$ cat src/rtl/uart_packet_decoder_pkg.sv
// Shared constants and state encoding for the UART host-loader packet decoder.
// Frame: START, addr[7:0]..addr[31:24], data[7:0]..data[31:24], END.
package uart_packet_decoder_pkg;

    localparam logic [7:0] UART_PKT_START = 8'hAA;
    localparam logic [7:0] UART_PKT_END   = 8'h55;
    localparam int         PKT_BYTES      = 10;

    typedef enum logic [1:0] {
        ST_IDLE = 2'd0,
        ST_ADDR = 2'd1,
        ST_DATA = 2'd2,
        ST_TAIL = 2'd3
    } state_t;

endpackage

$ cat src/rtl/uart_packet_decoder_gap_timer.sv
// Saturating inter-byte gap counter; o_expired is high while the count is all-ones.
module uart_packet_decoder_gap_timer #(
    parameter int TIMEOUT_WIDTH = 16
) (
    input  logic clk,
    input  logic reset,
    input  logic i_clear,
    input  logic i_enable,
    output logic o_expired
);

    logic [TIMEOUT_WIDTH-1:0] r_count;

    assign o_expired = &r_count;

    always_ff @(posedge clk or negedge reset) begin
        if (!reset) begin
            r_count <= '0;
        end else if (i_clear) begin
            r_count <= '0;
        end else if (i_enable && !o_expired) begin
            r_count <= r_count + 1'b1;
        end
    end

endmodule

$ cat src/rtl/uart_packet_decoder.sv
// Turns the host-loader byte stream into address/data write commands on a
// valid/ready interface; malformed, timed-out or overrun frames are dropped and flagged.
module uart_packet_decoder
    import uart_packet_decoder_pkg::*;
#(
    parameter int WIDTH_D       = 32,
    parameter int WIDTH_A       = 32,
    parameter int TIMEOUT_WIDTH = 16
) (
    input  logic               clk,
    input  logic               reset,
    input  logic               in_valid,
    input  logic [7:0]         in_data,
    output logic               out_valid,
    input  logic               out_ready,
    output logic [WIDTH_A-1:0] out_addr,
    output logic [WIDTH_D-1:0] out_data,
    output logic               busy,
    output logic               err_frame,
    output logic               err_timeout,
    output logic               err_overrun
);

    state_t       r_state;
    state_t       w_state_next;
    logic [1:0]   r_cnt;
    logic [1:0]   w_cnt_next;
    logic [31:0]  r_addr_sr;
    logic [31:0]  r_data_sr;
    logic         w_addr_we;
    logic         w_data_we;
    logic         w_commit;
    logic         w_load;
    logic         w_err_frame_next;
    logic         w_err_timeout_next;
    logic         w_err_overrun_next;
    logic         w_expired;
    logic         w_gap_clear;

    logic               r_out_valid_p1;
    logic [WIDTH_A-1:0] r_out_addr_p1;
    logic [WIDTH_D-1:0] r_out_data_p1;
    logic               r_err_frame_p1;
    logic               r_err_timeout_p1;
    logic               r_err_overrun_p1;

    // The gap counter only runs while a frame is open and restarts on every byte.
    assign w_gap_clear = in_valid || (r_state == ST_IDLE);

    uart_packet_decoder_gap_timer #(
        .TIMEOUT_WIDTH (TIMEOUT_WIDTH)
    ) u_gap_timer (
        .clk       (clk),
        .reset     (reset),
        .i_clear   (w_gap_clear),
        .i_enable  (1'b1),
        .o_expired (w_expired)
    );

    always_ff @(posedge clk or negedge reset) begin
        if (!reset) begin
            r_state <= ST_IDLE;
            r_cnt   <= 2'd0;
        end else begin
            r_state <= w_state_next;
            r_cnt   <= w_cnt_next;
        end
    end

    always_comb begin
        w_state_next       = r_state;
        w_cnt_next         = r_cnt;
        w_addr_we          = 1'b0;
        w_data_we          = 1'b0;
        w_commit           = 1'b0;
        w_err_frame_next   = 1'b0;
        w_err_timeout_next = 1'b0;
        case (r_state)
            ST_IDLE: begin
                if (in_valid && (in_data == UART_PKT_START)) begin
                    w_state_next = ST_ADDR;
                    w_cnt_next   = 2'd0;
                end
            end
            ST_ADDR: begin
                if (in_valid) begin
                    w_addr_we  = 1'b1;
                    w_cnt_next = r_cnt + 2'd1;
                    if (r_cnt == 2'd3) begin
                        w_state_next = ST_DATA;
                    end
                end else if (w_expired) begin
                    w_state_next       = ST_IDLE;
                    w_err_timeout_next = 1'b1;
                end
            end
            ST_DATA: begin
                if (in_valid) begin
                    w_data_we  = 1'b1;
                    w_cnt_next = r_cnt + 2'd1;
                    if (r_cnt == 2'd3) begin
                        w_state_next = ST_TAIL;
                    end
                end else if (w_expired) begin
                    w_state_next       = ST_IDLE;
                    w_err_timeout_next = 1'b1;
                end
            end
            ST_TAIL: begin
                // A START byte here is just a bad tail, never a resync point.
                if (in_valid) begin
                    w_state_next = ST_IDLE;
                    if (in_data == UART_PKT_END) begin
                        w_commit = 1'b1;
                    end else begin
                        w_err_frame_next = 1'b1;
                    end
                end else if (w_expired) begin
                    w_state_next       = ST_IDLE;
                    w_err_timeout_next = 1'b1;
                end
            end
            default: begin
                w_state_next = ST_IDLE;
            end
        endcase
    end

    assign w_load             = w_commit && (!r_out_valid_p1 || out_ready);
    assign w_err_overrun_next = w_commit && !w_load;

    always_ff @(posedge clk or negedge reset) begin
        if (!reset) begin
            r_addr_sr <= '0;
            r_data_sr <= '0;
        end else begin
            if (w_addr_we) begin
                r_addr_sr[{r_cnt, 3'b000} +: 8] <= in_data;
            end
            if (w_data_we) begin
                r_data_sr[{r_cnt, 3'b000} +: 8] <= in_data;
            end
        end
    end

    // ---- output stage p1: command register and error pulses ----
    always_ff @(posedge clk or negedge reset) begin
        if (!reset) begin
            r_out_valid_p1   <= 1'b0;
            r_out_addr_p1    <= '0;
            r_out_data_p1    <= '0;
            r_err_frame_p1   <= 1'b0;
            r_err_timeout_p1 <= 1'b0;
            r_err_overrun_p1 <= 1'b0;
        end else begin
            if (w_load) begin
                r_out_valid_p1 <= 1'b1;
                r_out_addr_p1  <= r_addr_sr[WIDTH_A-1:0];
                r_out_data_p1  <= r_data_sr[WIDTH_D-1:0];
            end else if (r_out_valid_p1 && out_ready) begin
                r_out_valid_p1 <= 1'b0;
            end
            r_err_frame_p1   <= w_err_frame_next;
            r_err_timeout_p1 <= w_err_timeout_next;
            r_err_overrun_p1 <= w_err_overrun_next;
        end
    end

    assign out_valid   = r_out_valid_p1;
    assign out_addr    = r_out_addr_p1;
    assign out_data    = r_out_data_p1;
    assign busy        = (r_state != ST_IDLE);
    assign err_frame   = r_err_frame_p1;
    assign err_timeout = r_err_timeout_p1;
    assign err_overrun = r_err_overrun_p1;

endmodule

$ cat config.mk
export PLATFORM = ihp-sg13g2
export DESIGN_NAME = uart_packet_decoder
export DESIGN_NICKNAME = d
export VERILOG_FILES = /design/src/rtl/uart_packet_decoder_pkg.sv /design/src/rtl/uart_packet_decoder_gap_timer.sv /design/src/rtl/uart_packet_decoder.sv
export SDC_FILE = /design/constraint.sdc
export NUM_CORES = 1
export LEC_CHECK = 0
export ABC_AREA = 0
export BUFFER_PORTS_ARGS = -buffer_cell sg13g2_buf_2
export CAP_MARGIN = 20
export CORE_UTILIZATION = 48
export DETAILED_ROUTE_END_ITERATION = 10
export PLACE_DENSITY = 0.76
export SYNTH_ARGS = -nofsm -noshare
export SYNTH_HDL_FRONTEND = slang
export SYNTH_SLANG_ARGS = --single-unit
$ cat constraint.sdc
create_clock -name clk -period 3.1 [get_ports clk]
set_clock_uncertainty 0.05 [all_clocks]
set_input_delay 0.62 -clock clk [delete_from_list [all_inputs] [get_ports clk]]
set_output_delay 0.62 -clock clk [all_outputs]
set_load 0.01 [all_outputs]
$ cat ihp-sg13g2_excerpts/config.mk
# Some lines of ihp-sg13g2/config.mk
# A value set with ?= is a default, which the design's own settings replace.
export DONT_USE_CELLS += \
sg13g2_lgcp_1 \
sg13g2_sighold \
sg13g2_slgcp_1 \
sg13g2_dfrbp_2
export MIN_ROUTING_LAYER    ?= Metal2
export MAX_ROUTING_LAYER    ?= Metal5
$ cat ihp-sg13g2_excerpts/tech.lef
# Some lines of ihp-sg13g2/lef/sg13g2_tech.lef
LAYER Metal2
  TYPE ROUTING ;
  DIRECTION VERTICAL ;
  PITCH 0.48 ;
  WIDTH 0.20 ;
END Metal2
LAYER Metal3
  TYPE ROUTING ;
  DIRECTION HORIZONTAL ;
  PITCH 0.42 ;
  WIDTH 0.20 ;
END Metal3
LAYER Metal4
  TYPE ROUTING ;
  DIRECTION VERTICAL ;
  PITCH 0.48 ;
  WIDTH 0.20 ;
END Metal4
LAYER Metal5
  TYPE ROUTING ;
  DIRECTION HORIZONTAL ;
  PITCH 0.42 ;
  WIDTH 0.20 ;
END Metal5
# Some lines of ihp-sg13g2/lef/sg13g2_stdcell.lef
SITE CoreSite
  CLASS CORE ;
  SIZE 0.48 BY 3.78 ;
END CoreSite
$ cat ihp-sg13g2_excerpts/setRC.tcl
# Some lines of ihp-sg13g2/setRC.tcl
# kohm/um and pF/um, for estimates until the routed wires are extracted.
set_layer_rc -layer Metal2 -resistance 2.53519E-03 -capacitance 1.69121E-04
set_layer_rc -layer Metal3 -resistance 1.54329E-03 -capacitance 1.82832E-04
set_layer_rc -layer Metal4 -resistance 6.31424E-04 -capacitance 1.66454E-04
set_layer_rc -layer Metal5 -resistance 6.84051E-04 -capacitance 8.57431E-05
set_wire_rc -signal -resistance 2.07259E-03 -capacitance 1.73072E-04
set_wire_rc -clock -resistance 2.48603E-03 -capacitance 1.44812E-04
$ cat ihp-sg13g2_excerpts/cells.lib
/* An excerpt, not the whole library; the values are those that the flow read. Cells: for some kinds
   of gate, the type with the most total area after synthesis of run 1. It also covers part of the
   worst setup path after layout of run 1. Delay tables are given for some arcs of that path. The
   other tables are samples, cut to their first index points. Everything else is left out. */
/* ihp-sg13g2/lib/sg13g2_stdcell_typ_1p20V_25C.lib */
library (sg13g2_stdcell_typ_1p20V_25C) {
  delay_model : table_lookup;
  capacitive_load_unit (1,pf);
  leakage_power_unit : "1pW";
  time_unit : "1ns";
  voltage_unit : "1V";
  nom_temperature : 25;
  nom_voltage : 1.2;
  operating_conditions (sg13g2_stdcell_typ_1p20V_25C) {
    process : 1;
    temperature : 25;
    voltage : 1.2;
  }
  lu_table_template (TIMING_DELAY_7x7ds1) {
    variable_1 : input_net_transition;
    variable_2 : total_output_net_capacitance;
  }
  power_lut_template (passive_POWER_7x1ds1) {
    variable_1 : input_transition_time;
  }
  cell (sg13g2_a21oi_1) {
    area : 9.072;
    cell_leakage_power : 114.477;
    pin (Y) {
      direction : "output";
      function : "!((A1*A2)+B1)";
    }
    pin (A1) {
      direction : "input";
      capacitance : 0.00301392;
      rise_capacitance : 0.00298592;
      fall_capacitance : 0.00304192;
    }
    pin (A2) {
      direction : "input";
      capacitance : 0.00304949;
      rise_capacitance : 0.00309582;
      fall_capacitance : 0.00300316;
    }
    pin (B1) {
      direction : "input";
      capacitance : 0.00287829;
      rise_capacitance : 0.0029488;
      fall_capacitance : 0.00280779;
    }
  }
  cell (sg13g2_and4_1) {
    area : 14.5152;
    pin (X) {
      direction : "output";
      function : "(A*B*C*D)";
      timing () {
        related_pin : "D";
        timing_sense : positive_unate;
        timing_type : combinational;
        cell_rise (TIMING_DELAY_7x7ds1) {
          index_1 ("0.0186, 0.0966, 0.174, 0.3294, 0.6408, 1.263, 2.5074");
          index_2 ("0.001, 0.0234, 0.039, 0.0648, 0.108, 0.18, 0.3");
          values ( \
            "0.139669, 0.222515, 0.268042, 0.340424, 0.460277, 0.659686, 0.992166", \
            "0.167619, 0.250848, 0.296248, 0.368772, 0.488779, 0.688332, 1.02136", \
            "0.188147, 0.272422, 0.317811, 0.390374, 0.51056, 0.710065, 1.04319", \
            "0.219707, 0.306693, 0.352879, 0.425586, 0.545731, 0.74549, 1.07782", \
            "0.266848, 0.358678, 0.406037, 0.478739, 0.599117, 0.799065, 1.13135", \
            "0.328531, 0.433812, 0.482444, 0.556144, 0.67682, 0.876498, 1.209", \
            "0.406744, 0.535035, 0.590055, 0.667628, 0.790693, 0.991839, 1.32368" \
          );
        }
      }
    }
    pin (A) {
      direction : "input";
      capacitance : 0.00236977;
      rise_capacitance : 0.0023564;
      fall_capacitance : 0.00238314;
    }
    pin (B) {
      direction : "input";
      capacitance : 0.00249579;
      rise_capacitance : 0.00253026;
      fall_capacitance : 0.00246131;
    }
    pin (C) {
      direction : "input";
      capacitance : 0.00249119;
      rise_capacitance : 0.00253497;
      fall_capacitance : 0.00244741;
    }
    pin (D) {
      direction : "input";
      capacitance : 0.00249915;
      rise_capacitance : 0.00255237;
      fall_capacitance : 0.00244592;
    }
  }
  cell (sg13g2_buf_1) {
    area : 7.2576;
    pin (X) {
      direction : "output";
      function : "A";
      timing () {
        related_pin : "A";
        timing_sense : positive_unate;
        timing_type : combinational;
        cell_rise (TIMING_DELAY_7x7ds1) {
          index_1 ("0.0186, 0.0966, 0.174, 0.3294, 0.6408, 1.263, 2.5074");
          index_2 ("0.001, 0.0234, 0.039, 0.0648, 0.108, 0.18, 0.3");
          values ( \
            "0.0497009, 0.115315, 0.158891, 0.230819, 0.350969, 0.551218, 0.884669", \
            "0.0829743, 0.149228, 0.192875, 0.26469, 0.385024, 0.585176, 0.91895", \
            "0.103788, 0.170779, 0.214343, 0.286279, 0.406452, 0.606907, 0.940268", \
            "0.132908, 0.202704, 0.246186, 0.317797, 0.437829, 0.63809, 0.971759", \
            "0.172056, 0.249008, 0.292117, 0.363637, 0.483223, 0.683356, 1.01661", \
            "0.224761, 0.315172, 0.358203, 0.429152, 0.5489, 0.747993, 1.08054", \
            "0.295565, 0.406667, 0.45348, 0.525325, 0.64542, 0.845755, 1.1786" \
          );
        }
      }
    }
    pin (A) {
      direction : "input";
      capacitance : 0.00226339;
      rise_capacitance : 0.00229273;
      fall_capacitance : 0.00223405;
    }
  }
  cell (sg13g2_buf_8) {
    area : 23.5872;
    cell_leakage_power : 692.69;
    pin (X) {
      direction : "output";
      function : "A";
    }
    pin (A) {
      direction : "input";
      capacitance : 0.00856578;
      rise_capacitance : 0.00870885;
      fall_capacitance : 0.00842272;
    }
  }
  cell (sg13g2_dfrbpq_1) {
    area : 48.9888;
    cell_leakage_power : 510.516;
    pin (Q) {
      direction : "output";
      function : "IQ";
    }
    pin (CLK) {
      direction : "input";
      capacitance : 0.00276968;
      rise_capacitance : 0.00296935;
      fall_capacitance : 0.00253673;
      internal_power () {
        rise_power (passive_POWER_7x1ds1) {
          index_1 ("0.0186, 0.0966");
          values ( \
            "0.0110468, 0.0106605" \
          );
        }
      }
    }
    pin (D) {
      direction : "input";
      capacitance : 0.00141962;
      rise_capacitance : 0.00140953;
      fall_capacitance : 0.00142972;
    }
    pin (RESET_B) {
      direction : "input";
      capacitance : 0.00508666;
      rise_capacitance : 0.00509659;
      fall_capacitance : 0.00507838;
    }
    ff (IQ,IQN) {
      clear : "RESET_B'";
      clocked_on : "CLK";
      next_state : "D";
    }
  }
  cell (sg13g2_mux2_1) {
    area : 18.144;
    cell_leakage_power : 246.339;
    pin (X) {
      direction : "output";
      function : "(!S*A0)+(S*A1)";
    }
    pin (A0) {
      direction : "input";
      capacitance : 0.00278055;
      rise_capacitance : 0.00282301;
      fall_capacitance : 0.00273808;
    }
    pin (A1) {
      direction : "input";
      capacitance : 0.00288461;
      rise_capacitance : 0.0029269;
      fall_capacitance : 0.00284232;
    }
    pin (S) {
      direction : "input";
      capacitance : 0.00505031;
      rise_capacitance : 0.00509659;
      fall_capacitance : 0.00500403;
    }
  }
  cell (sg13g2_nor4_2) {
    area : 21.7728;
    pin (Y) {
      direction : "output";
      function : "!(A+B+C+D)";
      timing () {
        related_pin : "B";
        timing_sense : negative_unate;
        timing_type : combinational;
        cell_rise (TIMING_DELAY_7x7ds1) {
          index_1 ("0.0186, 0.0966, 0.174, 0.3294, 0.6408, 1.263, 2.5074");
          index_2 ("0.001, 0.0468, 0.078, 0.1296, 0.216, 0.36, 0.6");
          values ( \
            "0.106402, 0.381209, 0.565723, 0.870422, 1.38039, 2.23012, 3.64633", \
            "0.131772, 0.407908, 0.592791, 0.898184, 1.40872, 2.25888, 3.6756", \
            "0.148284, 0.429142, 0.614416, 0.91995, 1.43094, 2.28123, 3.69725", \
            "0.171035, 0.469407, 0.655678, 0.961455, 1.47611, 2.32276, 3.73989", \
            "0.198486, 0.541047, 0.735455, 1.04524, 1.55715, 2.40812, 3.82583", \
            "0.229612, 0.652975, 0.869757, 1.19948, 1.724, 2.5772, 3.99471", \
            "0.283305, 0.82364, 1.08197, 1.45514, 2.02385, 2.90841, 4.33699" \
          );
        }
      }
    }
    pin (A) {
      direction : "input";
      capacitance : 0.00575888;
      rise_capacitance : 0.00569235;
      fall_capacitance : 0.0058254;
    }
    pin (B) {
      direction : "input";
      capacitance : 0.00571716;
      rise_capacitance : 0.00569981;
      fall_capacitance : 0.0057345;
    }
    pin (C) {
      direction : "input";
      capacitance : 0.00567206;
      rise_capacitance : 0.00570015;
      fall_capacitance : 0.00564397;
    }
    pin (D) {
      direction : "input";
      capacitance : 0.00553397;
      rise_capacitance : 0.00571868;
      fall_capacitance : 0.00534926;
    }
  }
}
* Word-level counts from Yosys, hierarchy flattened
Cells that the tools add are included.
** Word-level totals
- Input port bits :: 12
- Memories :: 0
- Output and inout port bits :: 69
- Word-level logic and storage cells :: 73
- Bits in latches :: 0
- RAM bits :: 0
- Memory bits (read-only) :: 0
- Bits in registers :: 152
** Cells by class
- Magnitude comparators :: 0
- Add/sub/neg operators :: 3
- Bitwise operators :: 0
- Mux-type cells :: 29
- Equal/unequal tests :: 11
- Reductions and logical operators :: 17
- Divide/modulo/power cells :: 0
- Shifts and indexed selects :: 2
- Multiply operators :: 0
** Operators by type and width (count)
- $bwmux 32 :: 2
- $mux 16 :: 2
- $shift 8x7->32 const A :: 1
- $shiftx 8x7->32 :: 1
- $mux 2 :: 9
- $add 16x1->16 const B :: 1
- $reduce_and 16->1 :: 1
- $mux 1 :: 14
- $eq 8x7->1 const B :: 1
- $eq 8x8->1 const B :: 1
- $pmux 2 s4 :: 1
- $neg 5->7 :: 1
- $eq 2x2->1 const B :: 3
- $ne 2x1->1 const B :: 3
- $ne 3x3->1 const B :: 2
- $reduce_and 3->1 :: 2
- $reduce_bool 2->1 :: 3
- $logic_and 1x1->1 :: 4
- $pmux 2 s2 :: 1
- $reduce_or 3->1 :: 1
- $add 2x1->2 const B :: 1
- $eq 2x1->1 const B :: 1
- $logic_not 1->1 :: 2
- $logic_not 2->1 :: 1
- 2 further kinds :: 3

* Logic depth before layout (Yosys ltp)
Gate-level depths: netlist of run 1.
- Depth after elaboration :: 7
- Depth in mapped cells :: 7
- Gate-level depth less buffers :: 4

* Modules after synthesis
A second synthesis of run 1 with hierarchy kept.
** Second synthesis, totals
- Cells, all modules :: 427
- Area total of the unflattened synthesis :: 11619.4 um^2
** Modules (own cells, without submodules)
- uart_packet_decoder :: cells each 335, instances 1, area each 10066.3 um^2
- uart_packet_decoder_gap_timer :: cells each 92, instances 1, area each 1553.1 um^2

* Worst setup path before layout of run 1
OpenSTA, ideal clock, no wires.
- Kind :: input to register
- Start :: input port in_data[1]
- End :: register r_out_addr_p1[0] (netlist: out_addr[0])
- Path slack :: 1409 ps
- Data arrival time :: 1520 ps
- Stages on the path :: 7
- Cells stage by stage :: buf_2 nand2b_1 nor4_2 and4_1 buf_8 buf_8 mux2_1
** Between the ends
- Cells in the longest elaborated chain, start to end :: 5
** Ends and longest elaborated chain
- from (decl) :: RTL line uart_packet_decoder.sv:13 : input logic [7:0] in_data,
- $eq 8x7->1 :: RTL line uart_packet_decoder.sv:113 : if (in_data == UART_PKT_END) begin
- $mux 1 :: RTL line uart_packet_decoder.sv:113
- $mux 1 :: RTL line uart_packet_decoder.sv:111 : if (in_valid) begin
- $mux 1 :: RTL line uart_packet_decoder.sv:78 : case (r_state)
- $logic_and 1x1->1 :: RTL line uart_packet_decoder.sv:129 : assign w_load = w_commit && (!r_out_valid_p1 || out_ready);
- to (signal assigned) :: RTL line uart_packet_decoder.sv:158 : r_out_addr_p1 <= r_addr_sr[WIDTH_A-1:0];
- to (decl) :: RTL line uart_packet_decoder.sv:41 : logic [WIDTH_A-1:0] r_out_addr_p1;
No other way between the ends.
A chain may end at the register's enable or synchronous reset.

* Worst setup path after layout of run 1
- Start :: input port in_data[1]
- End :: register r_out_data_p1[5] (netlist: out_data[5])
** Between the ends
- Cells in the longest elaborated chain, start to end :: 5
** Ends and longest elaborated chain
- $eq 8x7->1 :: RTL line uart_packet_decoder.sv:113
- $mux 1 :: RTL line uart_packet_decoder.sv:113
- $mux 1 :: RTL line uart_packet_decoder.sv:111
- $mux 1 :: RTL line uart_packet_decoder.sv:78
- $logic_and 1x1->1 :: RTL line uart_packet_decoder.sv:129
- to (signal assigned) :: RTL line uart_packet_decoder.sv:159 : r_out_data_p1 <= r_data_sr[WIDTH_D-1:0];
- to (decl) :: RTL line uart_packet_decoder.sv:42 : logic [WIDTH_D-1:0] r_out_data_p1;
No other way between the ends.

* Cells and area after synthesis of run 1, for the excerpt's cell types
** Cells by type
- dfrbpq_1 :: count 152, area of all instances 7446.3 um^2
- mux2_1 :: count 131, area of all instances 2376.9 um^2
- buf_8 :: count 7, area of all instances 165.1 um^2
- a21oi_1 :: count 15, area of all instances 136.1 um^2
- buf_1 :: count 8, area of all instances 58.1 um^2
- nor4_2 :: count 2, area of all instances 43.5 um^2
- and4_1 :: count 2, area of all instances 29.0 um^2
- other types (20) :: count 130, area of all instances 1172.1 um^2
- total :: count 447, area of all instances 11427.1 um^2

* Slew, load and delay along the final worst setup path of run 1
With extracted wires. A load is pins plus wire; the timer also models wire resistance, so a delay can differ from the table's value at that load.
** Launch
- Kind :: input to register
- Arrival at the input port :: 0.6200 ns
** Arcs
- buf_2 :: pins A->X, edge in and out fall->fall, wire delay to the input 0.0001 ns, slew at the input 0.0001 ns, fanout 3, load 0.0241 pF, cell delay 0.0829 ns
- nand2b_1 :: pins A_N->Y, edge in and out fall->fall, wire delay to the input 0.0008 ns, slew at the input 0.0483 ns, fanout 1, load 0.0106 pF, cell delay 0.1163 ns
- nor4_2 :: pins B->Y, edge in and out fall->rise, wire delay to the input 0.0002 ns, slew at the input 0.0755 ns, fanout 3, load 0.0155 pF, cell delay 0.2121 ns
- and4_1 :: pins D->X, edge in and out rise->rise, wire delay to the input 0.0003 ns, slew at the input 0.1858 ns, fanout 6, load 0.0370 pF, cell delay 0.3144 ns
- buf_1 :: pins A->X, edge in and out rise->rise, wire delay to the input 0.0005 ns, slew at the input 0.1657 ns, fanout 8, load 0.0450 pF, cell delay 0.2279 ns
- buf_1 :: pins A->X, edge in and out rise->rise, wire delay to the input 0.0009 ns, slew at the input 0.1886 ns, fanout 8, load 0.0522 pF, cell delay 0.2537 ns
- mux2_1 :: pins S->X, edge in and out rise->fall, wire delay to the input 0.0005 ns, slew at the input 0.2172 ns, fanout 1, load 0.0031 pF, cell delay 0.2080 ns
** End of the path
- Data arrival time :: 2.0385 ns
- Data required time :: 3.3023 ns
- Path slack :: 1.2638 ns

==> metrics.md, run 1 <==
| Metric | Value |
|---|---|
| Commonest cells after routing, fill and taps aside | `dfrbpq_1, mux2_1, buf_2` |
| Reg clk slew, reported paths | `roughly 0.03 ns` |
| H-tree depth | `5` |
| Dpl ws | `0.8987 ns` |
| Crit path top cell by count | `buf_1` |
| Share of layout cells above drive strength 1 | `0.2228` |
| Fill cells | `around 1100` |
| Metal4 Usage GRT | `0` |
| # IOs | `81` |
| Worst VDD drop | `around 2600 uV` |
| Num CTS Buffers | `slightly below 50` |
| Core Util, Final | `0.5874` |
| Drt first pass iters | `4` |
| Core Box Area | `roughly 23000 um^2` |
| Final Cycle Share | `0.5923` |
| Total GRT Usage | `0.07508` |
| Most Used Layer, Global Route | `Metal2` |
| Largest net degree at the start of global routing | `17` |
| Primary FF master, synth | `dfrbpq_1` |
| Register area share after synthesis | `0.6516` |
| Worst Path Max Fanout | `8` |
| RR Endpoint | `r_addr_sr[2]$_DFFE_PN0P_` |
| Via/cell ratio | `about 6.5` |
| Multi-input gate area | `between 3000 and 4000 um^2` |
| Routed wire length | `19560 um` |
| Critical path arrival | `2.04 ns` |
| PD cells | `407.6 nW/um^2` |
| Max Cap Viol | `0` |
| Hold depth | `1` |
| Tot Pwr | `5.560 mW` |
| Clk Latency, worst-skew pair | `0.36 ns` |
| Yosys warns | `1` |
| DRC | `0` |
| Global-route Metal2 utilization | `0.1909` |
| Hold_buf cts | `0` |
| Worst reg2reg path depth | `4` |
| Post-cts sizing count | `0` |
| FMAX | `roughly 540 MHz` |
| Setup bufs post-CTS | `0` |
| Num rows | `40` |
| Reg2reg setup slack | `1.49 ns` |
| Post-synthesis cell area | `around 11000 um^2` |
| Clock buffer depth | `3` |
| CTS tree | `done` |
| Crit-path slowest cell | `and4_1` |
| Total grt overflow | `0` |
| Initial antenna violation count | `0` |
| Synth unique cells | `27` |
| Syn_area_per_cell | `approximately 26 um^2` |
| Final hold violation count | `0` |
| Max transition margin | `0.6904` |
| Worst path cell trace | `buf_2 > nand2b_1 > nor4_2 > and4_1 > buf_1 > buf_1 > mux2_1` |
| DIE HEIGHT | `~190 um` |
| Antenna-violating nets left | `0` |
| Clk sinks | `between 150 and 200` |
| Die span in x | `between 150 and 200 um` |
| Crit. End Element | `flip-flop` |
| Post-route setup slack | `about 1.3 ns` |
| WL/cell | `between 30 and 40 um` |
| Hold endpoint | `out_data[7]$_DFFE_PN0P_` |
| Worst reg2reg path startpoint | `r_state[1]$_DFFE_PN0P_` |
| Most common cell after layout, fill and taps aside | `dfrbpq_1` |
| Clock root buffer | `buf_8` |
| GRT Metal3 Usage | `0.1175` |
| Initial DRC count | `~200` |
| Crit path time final | `approximately 1.8 ns` |
| Critical Setup Path Class | `in2reg` |
| CP startpoint kind | `input pin` |
| Vias in the first global route | `around 4200` |
| Area grow syn2layout | `19.39%` |
| Total Die Area | `between 30000 and 40000 um^2` |
| Outcome | `finished with violations` |
| Hold slack | `about 0.25 ns` |
| Hold path startpoint | `r_data_sr[7]$_DFFE_PN0P_` |
| #FFs+latches synth | `approximately 150` |
| Starting Density | `0.4920` |
| Final setup viols | `0` |
| Failing checks | `max-fanout violations` |
| NumNets Final | `603` |
| Req. time, crit path | `3.30 ns` |
| Leakage | `between 700 and 800 nW` |
| Post-Synthesis Cells | `447` |
| IO Port Bufs | `80` |
| Setup_tns | `0 ns` |
| Total vias in the final route | `slightly below 4000` |
| RSZ-0062 raised after global routing | `false` |
| Hold Crit Class | `reg2reg` |
| Slew Viols, Final | `0` |
| Detailed Place HPWL | `between 10000 and 15000 um` |
| Post-Syn Nets | `~460` |
| Slowest Stage Delay on Critical Path | `between 0.3 and 0.4 ns` |
| Max-fanout violation count | `1` |
| Final GP Congestion | `0.4755` |
| First-pass GRT wire length | `around 31000 um` |
| Sequential Area | `7446 um^2` |
| # Taps | `0` |
| Ant. Diodes | `0` |
| Tightest Pin Transition | `a little under 0.8 ns` |
## worst max-delay path: cells and delay by family
kind,cells,cell delay [ns]
simple gates,3,0.64
buf+inv,3,0.56
mux,1,0.21
## stage by stage
stage               instances  area (um^2)
finish                    597        13640
global route              597        13640
CTS                       597        13640
detailed placement        540        12090
global placement          540        12090
floorplan                 447        11430
## logic make-up (layout without fill, tap and decap cells)
logic type             count (synthesis)  after routing  share of synthesized area
AOI/OAI and AO/OA                     29             29                    0.02366
and+or+nand+nor                       95             95                    0.07876
buffers and inverters                 40            190                    0.03795
muxes                                131            131                     0.2080
DFF                                  152            152                     0.6516
## synthesized netlist by cell type (4+ instances only)
master / instances / area [um^2]
nor2b_1: 8 / 72.58
nand3b_1: 4 / 50.80
dfrbpq_1: 152 / 7446
buf_1: 8 / 58.06
nand2b_1: 10 / 90.72
nand2_1: 7 / 50.80
buf_2: 18 / 163.3
nand4_1: 5 / 54.43
nor3_1: 12 / 108.9
and2_1: 6 / 54.43
nand3_1: 11 / 99.79
o21ai_1: 12 / 108.9
buf_8: 7 / 165.1
nor2_1: 18 / 130.6
mux2_1: 131 / 2377
or2_1: 4 / 36.29
a21oi_1: 15 / 136.1
inv_1: 6 / 32.66
## flip-flops by register name, summed over array words and instances, names as in the netlist
signal               flops
out_addr                32
out_data                32
r_addr_sr               32
r_data_sr               32
u_gap_timer.r_count     16
r_cnt                    2
r_state                  2
err_frame                1
err_overrun              1
err_timeout              1
out_valid                1
## layout make-up
cell class,instances,area share
flip-flops and latches,152,0.5458
multi-input cells,255,0.2600
clock buffers,49,0.1103
repair buffers,127,0.07833
clock inverters,8,0.003192
inverters,6,0.002394
## layer usage
metal,share of wire,wire (um),vias up
Metal1,-,-,1988
Metal2,0.54,10520,1836
Metal3,0.44,8680,65
Metal4,0.018,359,0
Metal5,0,0,-
## worst max-delay path by stage
stage | from | depth (start not counted) | endpoint
3_3_place_gp | in_data[7] | 7 | out_addr[12]$_DFFE_PN0P_
3_5_place_dp | in_data[7] | 7 | out_addr[16]$_DFFE_PN0P_
5_1_grt | in_data[1] | 7 | out_data[22]$_DFFE_PN0P_
2_1_floorplan | in_data[1] | 7 | out_addr[0]$_DFFE_PN0P_
4_1_cts | in_data[7] | 7 | out_addr[28]$_DFFE_PN0P_
6_report | in_data[1] | 7 | out_data[5]$_DFFE_PN0P_
## where the power goes
group          switching [mW]  internal, mW
clock                   0.654          1.54
sequential              0.107          3.00
combinational           0.110         0.152
(Power assumes the default switching activity.)
==> run 2: changes to the inputs <==
==> constraint.sdc (replaced) <==
create_clock -name clk -period 1.85 [get_ports clk]
set_clock_uncertainty 0.05 [all_clocks]
set_input_delay 0.37 -clock clk [delete_from_list [all_inputs] [get_ports clk]]
set_output_delay 0.37 -clock clk [all_outputs]
set_load 0.01 [all_outputs]
==> run 2 against run 1 <==
Against the previous run:
- flip-flop and latch count did not move
- non-clock buffer count up 14
- global-route usage increased by 0.063 points
- the run still ends with max-fanout violations unresolved
- final area is 1.1% higher
- utilization up 0.65 points
- die area unchanged
- cell count up 2.3%
- via count shrank 0.95%
- first-iteration DRC count rose by 8.9%
- combinational power rose by 68%
- setup slack worse by 0.94 ns
==> metrics.md, run 2 (synthesized netlist as in run 1, its figures left out) <==
| Metric | Value |
|---|---|
| Final setup viols | `0 (unchanged)` |
| Max Cap Viol | `0 (unchanged)` |
| Slowest Stage Delay on Critical Path | `0.25 ns (was 0.31 ns)` |
| Detailed Place HPWL | `14560 um (was 14140 um)` |
| Core Box Area | `23220 um^2 (unchanged)` |
| CP startpoint kind | `flip-flop (was input pin)` |
| Fill cells | `1090 (was 1077)` |
| H-tree depth | `5 (unchanged)` |
| Critical Setup Path Class | `reg2out (was in2reg)` |
| Crit-path slowest cell | `nor2_1 (was and4_1)` |
| Share of layout cells above drive strength 1 | `0.2308 (was 0.2228)` |
| Max-fanout violation count | `1 (unchanged)` |
| Vias in the first global route | `4151 (was 4178)` |
| Setup bufs post-CTS | `0 (unchanged)` |
| Hold_buf cts | `0 (unchanged)` |
| RSZ-0062 raised after global routing | `false (unchanged)` |
| Final GP Congestion | `0.4759 (was 0.4755)` |
| IO Port Bufs | `80 (unchanged)` |
| CTS tree | `done (unchanged)` |
| Slew Viols, Final | `0 (unchanged)` |
| Num rows | `40 (unchanged)` |
| Setup_tns | `0 ns (unchanged)` |
| Area grow syn2layout | `20.71% (was 19.39%)` |
| Largest net degree at the start of global routing | `17 (unchanged)` |
| Via/cell ratio | `6.304 (was 6.514)` |
| # Taps | `0 (unchanged)` |
| Total vias in the final route | `3852 (was 3889)` |
| Commonest cells after routing, fill and taps aside | `dfrbpq_1, mux2_1, buf_2 (unchanged)` |
| Total Die Area | `35830 um^2 (unchanged)` |
| Final hold violation count | `0 (unchanged)` |
| Hold endpoint | `err_overrun$_DFF_PN0_ (was out_data[7]$_DFFE_PN0P_)` |
| Starting Density | `0.4920 (unchanged)` |
| Hold slack | `0.2004 ns (was 0.2515 ns)` |
| Crit path time final | `~1.5 ns` |
| Routed wire length | `19810 um (was 19560 um)` |
| Total GRT Usage | `0.07571 (was 0.07508)` |
| Worst Path Max Fanout | `6 (was 8)` |
| Hold depth | `3 (was 1)` |
| Clk Latency, worst-skew pair | `0.36 ns (about the same)` |
| Initial antenna violation count | `0 (unchanged)` |
| Hold path startpoint | `out_ready (was r_data_sr[7]$_DFFE_PN0P_)` |
| Reg clk slew, reported paths | `0.03 ns (about the same)` |
| Die span in x | `189.3 um (unchanged)` |
| Clock root buffer | `buf_8 (unchanged)` |
| PD cells | `676.1 nW/um^2 (was 407.6 nW/um^2)` |
| FMAX | `approximately 650 MHz` |
| Ant. Diodes | `0 (unchanged)` |
| Total grt overflow | `0 (unchanged)` |
| Worst reg2reg path startpoint | `u_gap_timer.r_count[8]$_DFFE_PN0P_ (was r_state[1]$_DFFE_PN0P_)` |
| Initial DRC count | `220 (was 202)` |
| Tightest Pin Transition | `0.3485 ns (was 0.7763 ns)` |
| NumNets Final | `617 (was 603)` |
| Crit. End Element | `output pin (was flip-flop)` |
| Hold Crit Class | `in2reg (was reg2reg)` |
| First-pass GRT wire length | `30710 um (was 30730 um)` |
| Core Util, Final | `0.5939 (was 0.5874)` |
| # IOs | `81 (unchanged)` |
| Drt first pass iters | `4 (unchanged)` |
| Max transition margin | `0.8610 (was 0.6904)` |
| WL/cell | `32.43 um (was 32.76 um)` |
| Worst VDD drop | `6317 uV (was 2636 uV)` |
| Antenna-violating nets left | `0 (unchanged)` |
| Failing checks | `max-fanout violations (unchanged)` |
| Clk sinks | `152 (unchanged)` |
| Outcome | `finished with violations (unchanged)` |
| Worst path cell trace | `nor2_1 > inv_1 > buf_2 (was buf_2 > nand2b_1 > nor4_2 > and4_1 > buf_1 > buf_1 > mux2_1)` |
| Worst reg2reg path depth | `5 (was 4)` |
| Num CTS Buffers | `49 (unchanged)` |
| DIE HEIGHT | `189.3 um (unchanged)` |
| Critical path arrival | `1.11 ns (was 2.04 ns)` |
| Leakage | `704.6 nW (was 714.8 nW)` |
| Most common cell after layout, fill and taps aside | `dfrbpq_1 (unchanged)` |
| Clock buffer depth | `3 (unchanged)` |
| Reg2reg setup slack | `0.42 ns (was 1.49 ns)` |
| RR Endpoint | `u_gap_timer.r_count[14]$_DFFE_PN0P_ (was r_addr_sr[2]$_DFFE_PN0P_)` |
| DRC | `0 (unchanged)` |
| Final Cycle Share | `0.8260` |
| Req. time, crit path | `1.43 ns (was 3.30 ns)` |
| Post-cts sizing count | `0 (unchanged)` |
-- run 2: cell count changes in the layout (fill, tap and decap cells not counted) --
| cell | previous run | this run |
|---|---|---|
| buf_1 | 46 | 52 |
| buf_2 | 81 | 86 |
| buf_8 | 33 | 35 |
| buf_4 | 0 | 1 |
-- run 2: metal layers --
metal / global-route usage / vias to the layer above / wire [um]
Metal4: 0.0003736 / 0 / 283
Metal2: 0.1939 / 1770 / 10860
Metal5: 0 / - / 0
Metal1: - / 2027 / -
Metal3: 0.1171 / 55 / 8674
-- run 2: through the flow --
| step | power, mW | std cells | area [um^2] | worst slack [ns] |
|---|---|---|---|---|
| CTS | 9.356 | 611 | 13790 | 0.3048 |
| finish | 9.326 | 611 | 13790 | 0.3219 |
| global placement | 5.656 | 554 | 12250 | 0.1513 |
| detailed placement | 5.684 | 554 | 12250 | 0.08616 |
| floorplan | 5.489 | 447 | 11430 | 0.4087 |
| global route | 9.589 | 611 | 13790 | 0.2460 |
-- run 2: where the power goes --
part           switching (mW)  internal [mW]
sequential              0.181           5.03
combinational           0.186          0.254
clock                    1.10           2.57
total                    1.47           7.85
-- run 2: final cells by class --
class                   instances  area (um^2)  share of cell area
multi-input cells             255         3547              0.2572
repair buffers                141         1219             0.08840
clock inverters                 8        43.55            0.003157
flip-flops and latches        152         7446              0.5399
inverters                       6        32.66            0.002368
clock buffers                  49         1504              0.1091
-- run 2: how the worst max path moves through the flow --
stage	from	to	slack, ns	cells after the start
2_1_floorplan	in_data[1]	out_addr[0]$_DFFE_PN0P_	0.41	7
3_3_place_gp	in_data[7]	out_data[25]$_DFFE_PN0P_	0.15	7
3_5_place_dp	in_data[7]	out_addr[3]$_DFFE_PN0P_	0.09	7
4_1_cts	r_state[0]$_DFFE_PN0P_	busy	0.30	3
5_1_grt	r_state[0]$_DFFE_PN0P_	busy	0.25	3
6_report	r_state[0]$_DFFE_PN0P_	busy	0.32	3
-- run 2: worst max-delay path, delay by kind of cell (launching register included) --
family	cells	cell delay, ns
DFF	1	0.23
buffers and inverters	2	0.27
and+or+nand+nor	1	0.25
==> run 3: changes to the inputs <==
--- a/config.mk
+++ b/config.mk
@@ -10,7 +10,7 @@
 export CAP_MARGIN = 20
 export CORE_UTILIZATION = 48
 export DETAILED_ROUTE_END_ITERATION = 10
-export PLACE_DENSITY = 0.76
+export PLACE_DENSITY = 0.79
 export SYNTH_ARGS = -nofsm -noshare
 export SYNTH_HDL_FRONTEND = slang
 export SYNTH_SLANG_ARGS = --single-unit
==> constraint.sdc (replaced) <==
create_clock -name clk -period 1.35 [get_ports clk]
set_clock_uncertainty 0.05 [all_clocks]
set_input_delay 0.27 -clock clk [delete_from_list [all_inputs] [get_ports clk]]
set_output_delay 0.27 -clock clk [all_outputs]
set_load 0.01 [all_outputs]
==> run 3 against run 2 <==
Against the previous run:
- the run still ends with max-fanout violations unresolved
- combinational power rose by 42%
- via count rose by 2.8%
- clock power is 37% higher
- non-clock buffer count is 14 higher
- first-iteration DRC count decreased by 19%
- highest routed layer unchanged
- critical path type is now reg2reg
- critical endpoint is now out_addr[18]$_DFFE_PN0P_
- final area is 2.1% higher
- largest power group unchanged
- register-to-register slack worse by 0.36 ns
- die area stayed put
- sequential share of layout area decreased by 1.1 points
- count of clock-buffer cells in the layout is the same
==> metrics.md, run 3 (synthesized netlist as in run 1, its figures left out) <==
| Metric | Value |
|---|---|
| Slew Viols, Final | `0 (unchanged)` |
| Placed Area | `12520 um^2 (was 12250 um^2)` |
| Crit. End Element | `flip-flop (was output pin)` |
| Routed Metal4 length | `315 um (was 283 um)` |
| Critical Setup Path Class | `reg2reg (was reg2out)` |
| Num rows | `40 (unchanged)` |
| FMAX | `between 700 and 800 MHz` |
| Clock buffer depth | `3 (unchanged)` |
| Req. time, crit path | `1.54 ns (was 1.43 ns)` |
| RSZ-0062 raised after global routing | `false (unchanged)` |
| Tightest Pin Transition | `0.2967 ns (was 0.3485 ns)` |
| Commonest cells after routing, fill and taps aside | `dfrbpq_1, mux2_1, buf_2 (unchanged)` |
| IO Port Bufs | `80 (unchanged)` |
| Fill cells | `1030 (was 1090)` |
| Area grow syn2layout | `23.20% (was 20.71%)` |
| Max transition margin | `0.8817 (was 0.8610)` |
| Most common cell after layout, fill and taps aside | `dfrbpq_1 (unchanged)` |
| Reg clk slew, reported paths | `0.02 ns (was 0.03 ns)` |
| Final Cycle Share | `0.9555` |
| Crit-path slowest cell | `and4_2 (was nor2_1)` |
| Worst VDD drop | `20160 uV (was 6317 uV)` |
| DRC | `0 (unchanged)` |
| Clock root buffer | `buf_8 (unchanged)` |
| Failing checks | `max-fanout violations (unchanged)` |
| WL/cell | `32.22 um (was 32.43 um)` |
| Setup_tns | `0 ns (unchanged)` |
| PD cells | `909.8 nW/um^2 (was 676.1 nW/um^2)` |
| Leakage | `704.6 nW (about the same)` |
| First-pass GRT wire length | `31020 um (was 30710 um)` |
| CP startpoint kind | `flip-flop (unchanged)` |
| Vias in the first global route | `4282 (was 4151)` |
| Crit path time final | `1.290 ns` |
| WL Metal2 | `10680 um (was 10860 um)` |
| Antenna-violating nets left | `0 (unchanged)` |
| # Taps | `0 (unchanged)` |
| Worst path cell trace | `and2_1 > and4_2 > buf_2 > buf_8 > mux2_1 (was nor2_1 > inv_1 > buf_2)` |
| Die span in x | `189.3 um (unchanged)` |
| Max-fanout violation count | `1 (unchanged)` |
| Ant. Diodes | `0 (unchanged)` |
| Top Family by Delay on Critical Path | `simple AND/OR/NAND/NOR gates (was buffers and inverters)` |
| NumNets Final | `631 (was 617)` |
| Wire length on Metal3 | `9141 um (was 8674 um)` |
| Share of layout cells above drive strength 1 | `0.2592 (was 0.2308)` |
| Sequential Area | `7446 um^2 (unchanged)` |
| Multi-input gate area | `3553 um^2 (was 3547 um^2)` |
| Initial antenna violation count | `0 (unchanged)` |
| Via/cell ratio | `6.333 (was 6.304)` |
| Drt first pass iters | `4 (unchanged)` |
| Fin area | `14080 um^2 (was 13790 um^2)` |
| Final setup viols | `0 (unchanged)` |
| Slowest Stage Delay on Critical Path | `0.27 ns (was 0.25 ns)` |
| H-tree depth | `5 (unchanged)` |
| # IOs | `81 (unchanged)` |
| Final hold violation count | `0 (unchanged)` |
| Largest net degree at the start of global routing | `17 (unchanged)` |
| Num CTS Buffers | `49 (unchanged)` |
| Total grt overflow | `0 (unchanged)` |
| Starting Density | `0.4920 (unchanged)` |
| Initial DRC count | `179 (was 220)` |
| Detailed Place HPWL | `14350 um (was 14560 um)` |
| Critical path arrival | `1.48 ns (was 1.11 ns)` |
| DIE HEIGHT | `189.3 um (unchanged)` |
| Final GP Congestion | `0.4816 (was 0.4759)` |
| Hold_buf cts | `0 (unchanged)` |
| CP Buf/Inv Count | `2 (unchanged)` |
| Total GRT Usage | `0.07653 (was 0.07571)` |
| Setup bufs post-CTS | `0 (unchanged)` |
| Hold Crit Class | `in2reg (unchanged)` |
| Max Cap Viol | `0 (unchanged)` |
| Total vias in the final route | `3958 (was 3852)` |
| CTS tree | `done (unchanged)` |
| Worst Path Max Fanout | `8 (was 6)` |
| Outcome | `finished with violations (unchanged)` |
| Clk Latency, worst-skew pair | `0.36 ns (about the same)` |
| Routed wire length | `20140 um (was 19810 um)` |
| Core Box Area | `23220 um^2 (unchanged)` |
| Total Die Area | `35830 um^2 (unchanged)` |
| Clk sinks | `152 (unchanged)` |
==> run 3: changes by cell type in the layout (fill, tap and decap cells not counted), sizes merged <==
cell,change
buf,+14
==> run 3: metrics by stage <==
stage / hold slack, ns / util / instances / worst slack (ns) / power (mW)
floorplan: 0.2216 / - / 447 / 0.008657 / 7.522
global route: 0.1316 / 0.6062 / 625 / 0.001402 / 13.17
global placement: 0.2365 / 0.5390 / 567 / -0.1409 / 7.752
finish: 0.1197 / 0.6062 / 625 / 0.06013 / 12.81
CTS: 0.09627 / 0.6061 / 625 / 0.03851 / 12.85
detailed placement: 0.2430 / 0.5393 / 568 / -0.1814 / 7.798
==> run 3: worst register-to-register path: stages (launching register included) <==
cell	delay [ns]
dfrbpq_1	0.24
and2_1	0.16
and4_2	0.27
buf_2	0.17
buf_8	0.12
mux2_1	0.17
==> run 3: worst paths after layout <==
path                                                    start                            endpoint  slack, ns  cells after the start
setup / recovery                       r_state[1]$_DFFE_PN0P_            out_addr[18]$_DFFE_PN0P_       0.06                      5
setup reg to reg                       r_state[1]$_DFFE_PN0P_            out_addr[18]$_DFFE_PN0P_       0.06                      5
max in group asynchronous                               reset            r_addr_sr[0]$_DFFE_PN0P_       0.56                      4
hold / removal                                      out_ready               err_overrun$_DFF_PN0_       0.12                      3
min in group asynchronous                               reset            r_addr_sr[4]$_DFFE_PN0P_       0.21                      2
hold reg to reg            u_gap_timer.r_count[2]$_DFFE_PN0P_  u_gap_timer.r_count[2]$_DFFE_PN0P_       0.25                      2
==> run 3: power by group <==
group	internal, mW	switching [mW]
Sequential	6.89	0.250
Clock	3.53	1.52
Combinational	0.365	0.261
==> run 3: layer usage <==
layer / vias up / track usage / share of wire
Metal1: 2051 / - / -
Metal2: 1850 / 0.1908 / 0.53
Metal3: 57 / 0.1227 / 0.45
Metal4: 0 / 0 / 0.016
Metal5: - / 0 / 0
==> run 3: what timing repair did <==
action | in CTS | in global routing
setup endpoints to repair | 1 | 22
pin swaps | 0 | 0
gates resized for setup | 1 | 1
cloned | 0 | 0
==> run 3: cell type report <==
| cell class | instances | area share |
|---|---|---|
| Sequential cell | 152 | 0.5289 |
| Multi-Input combinational cell | 255 | 0.2524 |
| Inverter | 6 | 0.002320 |
| Clock buffer | 49 | 0.1068 |
| Timing Repair Buffer | 155 | 0.1065 |
| Clock inverter | 8 | 0.003093 |
